## src/rtl/prio_enc_rr.sv

```systemverilog
// Registered N-way priority encoder with fixed (MSB-wins) and round-robin modes.
// The result sits in a one-deep valid/ready output stage that a consumer may stall.
module prio_enc_rr #(
  parameter  int N = 8,
  localparam int W = $clog2(N)
) (
  input  logic         clk,
  input  logic         rst_n,
  input  logic [N-1:0] req,
  input  logic         mode,
  input  logic         out_ready,
  output logic         out_valid,
  output logic [W-1:0] out_idx,
  output logic [N-1:0] out_grant,
  output logic [W-1:0] rr_ptr
);

  typedef enum logic {
    EMPTY = 1'b0,
    FULL  = 1'b1
  } state_t;

  state_t       state_q, state_d;
  logic [W-1:0] idx_q, idx_d;
  logic [N-1:0] grant_q, grant_d;
  logic [W-1:0] ptr_q, ptr_d;

  logic [W-1:0] fixed_idx;
  logic [W-1:0] rr_idx;
  logic [W:0]   pos;
  logic         accept;
  logic         load;

  assign accept = (state_q == FULL) && out_ready;
  assign load   = ((state_q == EMPTY) || out_ready) && (req != '0);

  // Winner search. Fixed mode: the last hit of an ascending scan is the highest
  // index. Round-robin: a descending scan over offsets leaves the nearest hit
  // at or after ptr_q.
  // NOTE: every always_comb output gets a default first so no path infers a latch.
  always_comb begin
    fixed_idx = '0;
    rr_idx    = '0;
    pos       = '0;
    for (int i = 0; i < N; i++) begin
      if (req[i[W-1:0]]) fixed_idx = W'(i);
    end
    for (int k = N - 1; k >= 0; k--) begin
      pos = {1'b0, ptr_q} + k[W:0];
      if (pos >= (W+1)'(N)) pos = pos - (W+1)'(N);
      if (req[pos[W-1:0]]) rr_idx = pos[W-1:0];
    end
  end

  // Accept and load may coincide; load wins on state, and the search above has
  // already used the pre-update pointer.
  always_comb begin
    state_d = state_q;
    idx_d   = idx_q;
    grant_d = grant_q;
    ptr_d   = ptr_q;
    if (accept) begin
      state_d = EMPTY;
      ptr_d   = (idx_q == W'(N - 1)) ? '0 : idx_q + W'(1);
    end
    if (load) begin
      state_d = FULL;
      idx_d   = mode ? rr_idx : fixed_idx;
      grant_d = N'(1) << idx_d;
    end
  end

  // NOTE: sequential state uses non-blocking assignments so all registers
  // update together from pre-edge values.
  always_ff @(posedge clk or negedge rst_n) begin
    if (!rst_n) begin
      state_q <= EMPTY;
      idx_q   <= '0;
      grant_q <= '0;
      ptr_q   <= '0;
    end else begin
      state_q <= state_d;
      idx_q   <= idx_d;
      grant_q <= grant_d;
      ptr_q   <= ptr_d;
    end
  end

  assign out_valid = (state_q == FULL);
  assign out_idx   = idx_q;
  assign out_grant = grant_q;
  assign rr_ptr    = ptr_q;

endmodule

```

## config.mk

```make
export PLATFORM = ihp-sg13g2
export DESIGN_NAME = prio_enc_rr
export DESIGN_NICKNAME = d
export VERILOG_FILES = /design/src/rtl/prio_enc_rr.sv
export SDC_FILE = /design/constraint.sdc
export NUM_CORES = 1
export LEC_CHECK = 0
export ABC_AREA = 1
export BUFFER_PORTS_ARGS = -buffer_cell sg13g2_buf_2
export CORE_UTILIZATION = 25
export DETAILED_ROUTE_END_ITERATION = 6
export PLACE_DENSITY_LB_ADDON = 0.15
export SLEW_MARGIN = 20
export SYNTH_ARGS = -nofsm -noshare
export SYNTH_HDL_FRONTEND = slang
export SYNTH_SLANG_ARGS = --single-unit
```

## constraint.sdc

```tcl
create_clock -name clk -period 3.83 [get_ports clk]
set_input_delay 0.5745 -clock clk [delete_from_list [all_inputs] [get_ports clk]]
set_output_delay 0.5745 -clock clk [all_outputs]
set_load 0.01 [all_outputs]
```

Word level (Yosys, flattened, before mapping)

Index checks and enable logic that the tools add are counted.

Register bits: 15
Input port bits: 12

$add $sub $neg: 16
Order comparisons: 16
Eq/ne operators: 1
Shift operators: 1
Multiplexer cells: 43
Bitwise logic cells: 1
Reductions and logical operators: 5

Operators with widths:

| kind                                                       | number |
|---|---|
| two-way mux 3 bit                                          | 22 |
| less-than comparator 3 x 4 -> 1 bit, second input constant | 8 |
| >= comparator 4 bit, second input constant                 | 7 |
| binary-select mux 1 bit (select 3 bit)                     | 8 |
| subtractor 3 x 1 -> 3 bit, second input constant           | 8 |
| adder 3 x 3 -> 4 bit, second input constant                | 4 |
| two-way mux 1 bit                                          | 11 |
| adder 3 x 2 -> 4 bit, second input constant                | 2 |
| nonzero test 8 bit                                         | 1 |
| left shift 1 x 3 -> 8 bit, first input constant            | 1 |
| adder 3 x 1 -> 4 bit, second input constant                | 1 |
| >= comparator 3 x 4 -> 1 bit, second input constant        | 1 |
| two-way mux 2 bit                                          | 2 |
| adder 3 x 1 -> 3 bit, second input constant                | 1 |
| equality test 3 bit, second input constant                 | 1 |
| logical AND 1 bit                                          | 2 |
| nonzero test 2 bit                                         | 1 |
| logical OR 1 bit                                           | 1 |
| NOT 1 bit                                                  | 1 |

Longest topological paths before layout

Gate-level depths: netlist (run 1).

Depth after elaboration: 15
Depth in mapped cells: 19

Worst setup path before layout (run 1)

OpenSTA, ideal clock, no wires.

Path kind: input port to flip-flop
From: in req[0]
To: reg grant_q[6], in the netlist out_grant[6]
Setup time: 117 ps
Arrival: 1464 ps
Required time: 3713 ps
Path slack: 2248 ps
Stages: 19
Buffers on the path: 0
Cells stage by stage: inv_1 > nand2_1 > nand2_1 > nand2_1 > nand2_2 > nor2_2 > nor2_1 > nand2_1 > nand2_1 > nand2_2 > nand2_2 > nand2_2 > nand2_2 > nand2_2 > nand2_2 > nand2_2 > nor2b_2 > nand3_1 > nand2_1

Word-level cells in the longest chain between the ends: 12
Elaborated cells on any way between the ends: 28

Ends and longest elaborated chain:

| what                                    | line | text |
|---|---|---|
| start: declaration                      | 9    | `input logic [N-1:0] req,` |
| binary-select mux 1 bit (select 3 bit)  | 51   | `if (req[pos[W-1:0]]) rr_idx = pos[W-1:0];` |
| two-way mux 1 bit (not written as such) | 51   |  |
| two-way mux 3 bit (8 in series)         | 51   |  |
| two-way mux 3 bit                       | 68   | `idx_d = mode ? rr_idx : fixed_idx;` |
| left shift 1 x 3 -> 8 bit               | 69   | `grant_d = N'(1) << idx_d;` |
| end signal: assignment                  | 84   | `grant_q <= grant_d;` |
| end: declaration                        | 25   | `logic [N-1:0] grant_q, grant_d;` |

Parallel ways exist; a longest one is shown, timed or not. The select of a mux whose other input is x is not followed.
A chain may end at the register's enable or synchronous reset.

Worst setup path in the final report (run 1)

From: reg ptr_q[0], in the netlist rr_ptr[0]
To: reg grant_q[3], in the netlist out_grant[3]

Word-level cells in the longest chain between the ends: 15
Elaborated cells on any way between the ends: 57

Ends and longest elaborated chain:

| what                                                             | line | text |
|---|---|---|
| start: declaration                                               | 26   | `logic [W-1:0] ptr_q, ptr_d;` |
| start signal: assignment                                         | 85   | `ptr_q <= ptr_d;` |
| adder 3 x 3 -> 4 bit                                             | 49   | `pos = {1'b0, ptr_q} + k[W:0];` |
| >= comparator 4 bit or subtractor 3 x 1 -> 3 bit (tied branches) | 50   | `if (pos >= (W+1)'(N)) pos = pos - (W+1)'(N);` |
| two-way mux 3 bit                                                | 50   |  |
| binary-select mux 1 bit (select 3 bit)                           | 51   |  |
| two-way mux 1 bit (not written as such)                          | 51   |  |
| two-way mux 3 bit (7 in series)                                  | 51   |  |
| two-way mux 3 bit (*)                                            | 51   |  |
| two-way mux 3 bit (*)                                            | 68   |  |
| left shift 1 x 3 -> 8 bit (*)                                    | 69   |  |

Mark *: on every way between the ends. The rest lies on a longest branch, timed or not. The select of a mux whose other input is x is not followed.

==> results of run 1 <==
## critical path: stages, from the launching register on
cell and delay (ps):
dfrbpq_1 230, buf_1 160, inv_2 70, buf_1 150, nand2_1 70, nand3_1 100
nand3_1 80, nand2_1 150, nor2_1 100, nand2_1 60, nand2_1 40, nand2_1 50
nand2_1 50, nand2_2 50, nand2_2 40, nand2_2 60, a21oi_2 100, nand3_1 100
nand2_1 40
## per-stage QoR
step / hold slack, ps / setup WS (ps) / std cells
6_report: 292 / 2010 / 264
5_1_grt: 311 / 1790 / 264
4_1_cts: 298 / 2000 / 264
3_5_place_dp: 283 / 1940 / 258
3_3_place_gp: 282 / 1910 / 258
2_1_floorplan: 298 / 2250 / 230
## cell usage after synthesis (all sizes together)
cell and number:
o21ai 7, nand2b 1, nor2 25, nand2 92, or2 1, nand3 26, xor2 2, xnor2 6
a21oi 18, buf 4, dfrbpq 15, nand4 1, and3 1, nor2b 5, nor3 2, inv 24
## final timing paths
path / startpoint / to / slack (ps) / depth (start not counted)
min reg2reg: out_grant[2]$_DFFE_PN0P_ / out_grant[2]$_DFFE_PN0P_ / 290 / 2
max reg2reg: rr_ptr[0]$_DFFE_PN0P_ / out_grant[3]$_DFFE_PN0P_ / 2010 / 18
max in group asynchronous: rst_n / rr_ptr[0]$_DFFE_PN0P_ / 2890 / 2
min in group asynchronous: rst_n / out_grant[5]$_DFFE_PN0P_ / 640 / 1
min: out_grant[2]$_DFFE_PN0P_ / out_grant[2]$_DFFE_PN0P_ / 290 / 2
max: rr_ptr[0]$_DFFE_PN0P_ / out_grant[3]$_DFFE_PN0P_ / 2010 / 18
## flip-flops by register name (all words and copies together) (netlist names)
| register | cells |
|---|---|
| out_grant | 8 |
| out_idx | 3 |
| rr_ptr | 3 |
| out_valid | 1 |
## cells by family (layout without fill, tap and decap cells)
| group | after synthesis | count (layout) | synth area share [%] |
|---|---|---|---|
| simple gates | 154 | 154 | 49.0 |
| buf+inv | 28 | 62 | 8.67 |
| flops | 15 | 15 | 28.3 |
| compound gates | 25 | 25 | 9.57 |
| xor+xnor | 8 | 8 | 4.47 |
## placed cells by master (no fill, tap or decap)
| cell type | count |
|---|---|
| nand2_1 | 78 |
| nand3_1 | 26 |
| buf_2 | 26 |
| inv_1 | 23 |
| nor2_1 | 19 |
| dfrbpq_1 | 15 |
| a21oi_1 | 14 |
| nand2_2 | 14 |
| o21ai_1 | 7 |
| xnor2_1 | 6 |
| nor2_2 | 6 |
| buf_1 | 6 |
| buf_4 | 5 |
| nor2b_1 | 4 |
| a21oi_2 | 4 |
| inv_2 | 2 |
| xor2_1 | 2 |
| nor3_1 | 2 |
| and3_1 | 1 |
| nand4_1 | 1 |
| nand2b_2 | 1 |
| or2_1 | 1 |
| nor2b_2 | 1 |
## area by class of cell
class,count,area share [%]
multi-input combinational,187,57.2
sequential,15,25.7
timing repair buffer,32,9.76
inverter,24,4.69
clock buffer,5,2.53
clock inverter,1,0.190
## routing by layer
layer | wire, µm | part of all wire, %
Metal2 | 3070 | 55
Metal3 | 2450 | 44
Metal4 | 44 | 0.79
Metal5 | 0 | 0
==> summary.md, run 1 <==
| Metric | Value |
|---|---|
| Hold buffers post-CTS | `0` |
| CTS buffer count | `5` |
| Cell Rows | `26` |
| Worst Path Class, Setup | `reg2reg` |
| Startpoint Class | `flop` |
| Busiest grt layer | `Metal2` |
| H-tree depth | `2` |
| Remaining DRCs | `0` |
| Chip width | `137 µm` |
| Vias in the first global route | `1,560` |
| Core area | `between 0.009 and 0.01 mm²` |
| Mapped Cells | `230` |
| Post-synthesis cell type count | `24` |
| Sequential fraction of the synthesis area | `between 20% and 30%` |
| Worst-path maximum fanout | `7` |
| Metal4 Resource Use GR | `0%` |
| Final worst path period need | `approximately 1800 ps` |
| WL final | `5560 µm` |
| Dpl hpwl | `4730 µm` |
| Syn-to-layout area delta | `10.3%` |
| Final worst-path cycle share | `between 40% and 50%` |
| Syn_nets | `roughly 240` |
| Final instance area | `0.00286 mm²` |
| Pre-Repair DR Iteration Count | `4` |
| # Taps | `0` |
| Synthesized area | `around 0.0026 mm²` |
| #FFs+latches synth | `15` |
| RSZ-0062 raised after global routing | `no` |
| Yosys warns | `1` |
| Status | `complete, no violations` |
| Crit path DAT | `1890 ps` |
| FMAX | `550 MHz` |
| GRT Metal2 Usage | `between 10% and 20%` |
| Reg clk slew, reported paths | `~40 ps` |
| Area taken by multi-input logic gates | `approximately 0.0016 mm²` |
| Sequential cell area | `between 700 and 800 µm²` |
| Share of the synthesized area in the top cell type | `28.3%` |
| Slew margin rel. | `between 80% and 90%` |
| Fraction of layout cells with a size suffix above 1 | `22.3%` |
| Clk Latency, worst-skew pair | `180 ps` |
| Max-fanout violation count | `0` |
| ANT cells | `0` |
| Die Y | `137 µm` |
| IO Count | `27` |
| # nets final | `between 200 and 300` |
| Layout Utilization | `roughly 29%` |
| Top post-synthesis cells by area | `dfrbpq_1 28%, nand2_1 22%, nand3_1 9.1%, nand2_2 5.9%, nor2_1 5.3%` |
| Root buffer cell | `buf_4` |
| Total congestion overflow | `0` |
| Port Buffer Count | `26` |
| Wire per inst | `21.1 µm` |
| Area after DPL | `0.00279 mm²` |
| Worst Clk Skew | `roughly 3.2 ps` |
| Fillers | `~730` |
| Clock Sinks | `15` |
| Total GRT Usage | `approximately 4.2%` |
| Via density | `between 5 and 6` |
| Starting Density | `approximately a quarter` |
| Cts repair resizes | `0` |
| Initial antenna violation count | `0` |
| Final setup fails | `0` |
| Die Area | `between 0.015 and 0.02 mm²` |
| Max Slew Vio Count | `0` |
| Final TNS setup | `0 ps` |
| Metal3 GRT Util | `about 6.7%` |
| Worst setup EP type | `flop` |
| First-pass GRT wire length | `9170 µm` |
| Via count | `approximately 1.5k` |
| Area leader, netlist | `dfrbpq_1` |
| Clk buf depth | `2` |
| Max cap viols | `0` |
| Data required, critical path | `between 3000 and 4000 ps` |
| Antenna Nets Post-Route | `0` |
| Worst slew pin tran | `approximately 290 ps` |
| Global placement routability congestion | `between 0.4 and 0.5` |
| Largest net degree at the start of global routing | `9` |
| CTS tree | `done` |
| Avg Cell Area, Syn | `between 10 and 15 µm²` |
| Number of DRC markers in iteration 0 | `64` |
| Setup bufs post-CTS | `0` |
| Fin. Hold Viols | `0` |
| Worst hold path class | `reg2reg` |
Power of run 1 is not shown: default switching activity piles up to over one toggle a cycle in this logic, so the estimate is an artifact.
==> run 2: changes to the inputs <==
- clock period: 3.83 -> 1.5 ns (I/O delays scaled with it)
==> run 2 against run 1 <==
Against the previous run: the flow now finishes with violations (setup timing); largest cell class unchanged; highest routed layer unchanged; final cell count is 23% higher; worst hold slack worse by 80 ps; sequential cell count stayed put; first-iteration DRC count is 14% higher; die area stayed put.
==> summary.md, run 2 (synthesis results as in run 1) <==
| Metric | Value |
|---|---|
| Startpoint Class | `flop` |
| Clk Latency, worst-skew pair | `180 ps (about the same)` |
| Wire per inst | `19.1 µm (-9.4%)` |
| Final worst path period need | `1580 ps (-236 ps)` |
| CTS tree | `done` |
| Most Frequent Cell on Critical Path | `nand2_2` |
| Fraction of layout cells with a size suffix above 1 | `33.6% (+11 points)` |
| Number of DRC markers in iteration 0 | `73 (+14%)` |
| GRT Metal2 Usage | `11.4% (+0.64 points)` |
| Port Buffer Count | `26 (unchanged)` |
| Via count | `1,666 (+13%)` |
| # nets final | `337 (+22%)` |
| Worst setup EP type | `flop` |
| Total GRT Usage | `4.57% (+0.34 points)` |
| # Taps | `0 (unchanged)` |
| Clk buf depth | `2 (unchanged)` |
| Initial antenna violation count | `0 (unchanged)` |
| Slew margin rel. | `90.3% (+1.7 points)` |
| Failing checks | `setup timing` |
| Commonest non-fill, non-tap cell in the layout | `nand2_1` |
| RSZ-0062 raised after global routing | `yes` |
| Worst Path Class, Setup | `reg2reg` |
| FMAX | `632 MHz (+15%)` |
| Total congestion overflow | `0 (unchanged)` |
| Syn-to-layout area delta | `36.5%` |
| Starting Density | `26.1% (unchanged)` |
| Busiest grt layer | `Metal2` |
| Slowest library cell on the worst path | `dfrbpq_2` |
| DR WL Metal4 | `34 µm (-23%)` |
| Crit path DAT | `1650 ps (-240 ps)` |
| Max cap viols | `0 (unchanged)` |
| Final worst-path cycle share | `105% (+58 points)` |
| Status | `finished with violations` |
| CP Cell Sequence | `xor2_1 -> buf_4 -> buf_8 -> nand2_2 -> nand3_1 -> nand2_2 -> nand2_2 -> nand2_2 -> nand2_2 -> nand2_2 -> nand2_2 -> nand2_1 -> nand2_1 -> nand2_2 -> a21oi_2 -> nand3_1 -> nand2_1` |
| Max reg flops | `8 (unchanged)` |
| Data required, critical path | `1570 ps (-2330 ps)` |
| CTS buffer count | `5 (unchanged)` |
| Final setup fails | `11 (+11)` |
| Wl on Metal2 | `3460 µm (+13%)` |
| Hold slack | `212 ps (-79.6 ps)` |
| Worst hold path class | `in2reg` |
| Remaining DRCs | `0 (unchanged)` |
| Antenna Nets Post-Route | `0 (unchanged)` |
| Die Area | `0.0187 mm² (unchanged)` |
| Fin. Hold Viols | `0 (unchanged)` |
| Chip width | `137 µm (unchanged)` |
| Global placement routability congestion | `0.495 (+1.7%)` |
| Max-fanout violation count | `0 (unchanged)` |
| Largest net degree at the start of global routing | `9 (unchanged)` |
| Metal3 GRT Util | `7.37% (+0.72 points)` |
| Cell Rows | `26 (unchanged)` |
| Via density | `5.14 (-8.0%)` |
| Dpl hpwl | `5100 µm (+7.9%)` |
| First-pass GRT wire length | `9940 µm (+8.5%)` |
| Worst Clk Skew | `4.02 ps (+0.824 ps)` |
| WL final | `6190 µm (+11%)` |
| Most frequent cells in the layout | `52 x nand2_1, 50 x buf_1, 40 x nand2_2, 35 x buf_2, 26 x nand3_1` |
| Max Slew Vio Count | `0 (unchanged)` |
| Metal3 wire length | `2700 µm (+9.9%)` |
| Core area | `0.00995 mm² (unchanged)` |
| Die Y | `137 µm (unchanged)` |
| Clock Sinks | `15 (unchanged)` |
| Fillers | `677 (-7.4%)` |
| Pre-Repair DR Iteration Count | `4 (unchanged)` |
| Metal4 Resource Use GR | `0% (unchanged)` |
| H-tree depth | `2 (unchanged)` |
| Setup ws final | `-82.1 ps (-2090 ps)` |
| Reg clk slew, reported paths | `40 ps (about the same)` |
| Vias in the first global route | `1,764 (+13%)` |
| Worst slew pin tran | `244 ps (-42.1 ps)` |
| Root buffer cell | `buf_4` |
| Worst-path maximum fanout | `6 (-1)` |
| IO Count | `27 (unchanged)` |
| ANT cells | `0 (unchanged)` |
| CP peak stage delay | `250 ps (+20 ps)` |
## run 2: cell types whose count changed in the layout (fill, tap and decap cells not counted), moves of 2 or more
cell      change
buf_1        +44
buf_2         +9
buf_8         +6
dfrbpq_1      -2
dfrbpq_2      +2
nand2_1      -26
nand2_2      +26
nor2_1        -3
nor2_2        +3
## run 2: path summary, 6_finish.rpt
check / from / endpoint / slack, ps / cells past startpoint
max in group asynchronous: rst_n / rr_ptr[2]$_DFFE_PN0P_ / 900 / 2
hold / removal: out_ready / out_valid$_DFFE_PN0P_ / 210 / 2
setup reg to reg: rr_ptr[0]$_DFFE_PN0P_ / out_grant[0]$_DFFE_PN0P_ / -80 / 17
setup / recovery: rr_ptr[0]$_DFFE_PN0P_ / out_grant[0]$_DFFE_PN0P_ / -80 / 17
hold reg to reg: out_grant[3]$_DFFE_PN0P_ / out_grant[3]$_DFFE_PN0P_ / 290 / 2
min in group asynchronous: rst_n / out_grant[1]$_DFFE_PN0P_ / 290 / 1
## run 2: worst max-delay path: cells and delay by family (launching register included)
family	cells	cell delay, ps
xor gates and xnor gates	1	140
DFF	1	250
AOI/OAI and AO/OA	1	120
buffers and inverters	2	210
and+or+nand+nor	13	750
## run 2: layer usage
layer   up-vias  share of wire [%]
Metal1      927                  -
Metal2      729                 56
Metal3       10                 44
Metal4        0               0.55
Metal5        -                  0
## run 2: final cells by class
type / count / area [µm²] / area share [%]
Clock inverter: 1 / 5.44 / 0.154
Timing Repair Buffer: 92 / 836 / 23.6
Clock buffer: 5 / 72.6 / 2.05
Inverter: 24 / 140 / 3.94
Multi-Input combinational cell: 187 / 1750 / 49.4
Sequential cell: 15 / 738 / 20.8
## run 2: what timing repair did
action,CTS,global route
resized for setup,23,25
setup endpoints to repair,11,11
hold buffers,0,0
pin swaps,21,23
setup buffers,8,2
## run 2: stage by stage
step,std cells,TNS [ps],setup slack [ps],utilization (%),instance area (µm²)
3_3_place_gp,308,-1230,-144,31.9,3180
5_1_grt,324,-2090,-212,35.6,3540
6_report,324,-596,-82.1,35.6,3540
2_1_floorplan,230,0,66.1,-,2600
3_5_place_dp,308,-985,-120,31.9,3180
4_1_cts,322,-543,-69.8,34.3,3420
Power of run 2 is left out for the same reason.
==> run 3: changes to the inputs <==
- RECOVER_POWER: not set -> 100
- REMOVE_ABC_BUFFERS: not set -> 1
==> run 3 against run 2 <==
Against the previous run: sequential share of layout area is 0.33 points higher; final cell count rose by 0.31%; clock skew is 1.3 ps lower; global-route usage about the same; non-clock buffer count grew 1; the run still ends with setup timing unresolved; register-to-register slack improved by 40 ps; wire length shrank 1.5%; core utilization is 0.55 points lower; largest cell class unchanged; count of clock-buffer cells in the layout stayed put.
==> summary.md, run 3 (synthesis results as in run 1) <==
| Metric | Value |
|---|---|
| Status | `finished with violations` |
| Failing checks | `setup timing` |
| Max-fanout violation count | `0 (unchanged)` |
| Max reg flops | `8 (unchanged)` |
| Reg-to-reg startpoint | `rr_ptr[0]$_DFFE_PN0P_` |
| Core area | `0.00995 mm² (unchanged)` |
| Worst R2R Path Depth | `13 (-4)` |
| IO Count | `27 (unchanged)` |
| Starting Density | `26.1% (unchanged)` |
| CTS tree | `done` |
| Fillers | `729 (+7.7%)` |
| Clk Latency, worst-skew pair | `180 ps (about the same)` |
| Final worst-path cycle share | `103% (-2.5 points)` |
| Worst Path Class, Setup | `reg2reg` |
| # Taps | `0 (unchanged)` |
| Min-Delay Startpoint | `out_ready` |
| Data required, critical path | `1560 ps (about the same)` |
| RSZ-0062 raised after global routing | `yes` |
| Worst Clk Skew | `2.71 ps (-1.31 ps)` |
| Hold buffers post-CTS | `0 (unchanged)` |
| Die Area | `0.0187 mm² (unchanged)` |
| Wl on Metal2 | `3380 µm (-2.1%)` |
| Antenna Nets Post-Route | `0 (unchanged)` |
| Fraction of layout cells with a size suffix above 1 | `27.7% (-5.9 points)` |
| Dpl hpwl | `5060 µm (-0.79%)` |
| RR Endpoint | `out_grant[7]$_DFFE_PN0P_` |
| Clock Sinks | `15 (unchanged)` |
| Cells on Worst Hold Path | `2 (unchanged)` |
| Remaining DRCs | `0 (unchanged)` |
| CP peak stage delay | `250 ps (about the same)` |
| Largest net degree at the start of global routing | `9 (unchanged)` |
| Syn-to-layout area delta | `34.4%` |
| DR WL Metal4 | `86 µm (+150%)` |
| Initial antenna violation count | `0 (unchanged)` |
| First-pass GRT wire length | `10,100 µm (+1.2%)` |
| Slowest library cell on the worst path | `dfrbpq_2` |
| H-tree depth | `2 (unchanged)` |
| Chip width | `137 µm (unchanged)` |
| Hold Path End | `out_valid$_DFFE_PN0P_` |
| Pre-Repair DR Iteration Count | `4 (unchanged)` |
| Root buffer cell | `buf_4` |
| Most frequent cells in the layout | `73 x buf_1, 53 x nand2_1, 39 x nand2_2, 26 x nand3_1, 20 x inv_1` |
| Reg clk slew, reported paths | `30 ps (about the same)` |
| Slew margin rel. | `86.9% (-3.3 points)` |
| Cell Rows | `26 (unchanged)` |
| Setup ws final | `-45.2 ps (+36.9 ps)` |
| CP Cell Sequence | `xor2_1 -> nand2_1 -> nand2_2 -> nor2_2 -> nor2_2 -> a21oi_1 -> o21ai_1 -> nand2_1 -> a21oi_2 -> nand2_2 -> nand2b_2 -> nand3_1 -> nand2_1` |
| Vias in the first global route | `1,789 (+1.4%)` |
| FMAX | `647 MHz (+2.4%)` |
| Startpoint Class | `flop` |
| Wire per inst | `18.7 µm (-1.8%)` |
| Final TNS setup | `-263 ps (+333 ps)` |
| ANT cells | `0 (unchanged)` |
| Reg2reg setup slack | `-50 ps (+40 ps)` |
| Layout Utilization | `35.1% (-0.55 points)` |
| Worst slew pin tran | `328 ps (+83.8 ps)` |
| Worst hold path class | `in2reg` |
| Max cap viols | `0 (unchanged)` |
| Final worst path period need | `1550 ps (-36.9 ps)` |
| Placed Cells | `303 (-1.6%)` |
| Most Frequent Cell on Critical Path | `nand2_1` |
| WL final | `6090 µm (-1.5%)` |
| Via count | `1,637 (-1.7%)` |
| Via density | `5.04 (-2.0%)` |
| Total congestion overflow | `0 (unchanged)` |
| CTS buffer count | `5 (unchanged)` |
| Max Slew Vio Count | `0 (unchanged)` |
| Fin. Hold Viols | `0 (unchanged)` |
| Non-Filler Instances | `325 (+0.31%)` |
| Worst-path maximum fanout | `6 (unchanged)` |
| Final setup fails | `10 (-1)` |
| # nets final | `338 (+0.30%)` |
| Commonest non-fill, non-tap cell in the layout | `buf_1` |
| Die Y | `137 µm (unchanged)` |
| Clk buf depth | `2 (unchanged)` |
| Crit path DAT | `1610 ps (-40 ps)` |
| Pre-CTS setup slack | `-150 ps (-30.6 ps)` |
| Total GRT Usage | `4.57% (-0.0053 points)` |
| Number of DRC markers in iteration 0 | `57 (-22%)` |
| Global placement routability congestion | `0.476 (-4.0%)` |
| Worst setup EP type | `flop` |
| Metal3 wire length | `2620 µm (-2.6%)` |
| Port Buffer Count | `26 (unchanged)` |
-- run 3: changes by cell type in the layout (fill, tap and decap cells not counted), sizes merged --
cell	change
buf	+1
-- run 3: per-layer routing --
metal   share of wire, %  up-vias  GRT usage [%]
Metal5                 0        -              0
Metal4               1.4        0              0
Metal1                 -      924              -
Metal3                43       12           7.32
Metal2                56      701           11.5
-- run 3: cell type report --
class | instances | area [µm²] | area share, %
timing repair buffer | 93 | 769 | 22.0
multi-input combinational | 187 | 1760 | 50.4
sequential | 15 | 738 | 21.2
clock inverter | 1 | 5.44 | 0.156
inverter | 24 | 143 | 4.11
clock buffer | 5 | 72.6 | 2.08
-- run 3: worst max path at each step --
stage	start	slack, ps	endpoint	cells after the start
after floorplan	rr_ptr[0]$_DFFE_PN0P_	-5	out_grant[6]$_DFFE_PN0P_	17
after global placement	rr_ptr[0]$_DFFE_PN0P_	-130	out_grant[4]$_DFFE_PN0P_	17
after detailed placement	rr_ptr[0]$_DFFE_PN0P_	-150	out_grant[7]$_DFFE_PN0P_	17
after CTS	rr_ptr[1]$_DFFE_PN0P_	-40	out_grant[7]$_DFFE_PN0P_	15
after global routing	rr_ptr[0]$_DFFE_PN0P_	-210	out_grant[3]$_DFFE_PN0P_	16
final	rr_ptr[0]$_DFFE_PN0P_	-50	out_grant[7]$_DFFE_PN0P_	13
-- run 3: repair_timing --
| item | in CTS | in global routing |
|---|---|---|
| setup buffers | 14 | 2 |
| pin swaps | 21 | 16 |
| setup endpoints to repair | 11 | 11 |
| endpoints found under the hold margin | 0 | 0 |
| gates resized for setup | 27 | 19 |
-- run 3: worst max-delay path: cells and delay by family, from the launching register on --
| kind | cells | cell delay, ps |
|---|---|---|
| and+or+nand+nor | 9 | 680 |
| AOI/OAI and AO/OA | 3 | 290 |
| DFF | 1 | 250 |
| xor gates and xnor gates | 1 | 210 |
-- run 3: metrics by stage --
stage	instance area, µm²	hold slack, ps
4_1_cts	3420	201
5_1_grt	3490	211
3_3_place_gp	3140	285
6_report	3490	207
2_1_floorplan	2510	298
3_5_place_dp	3140	285
Power of run 3 is left out for the same reason.
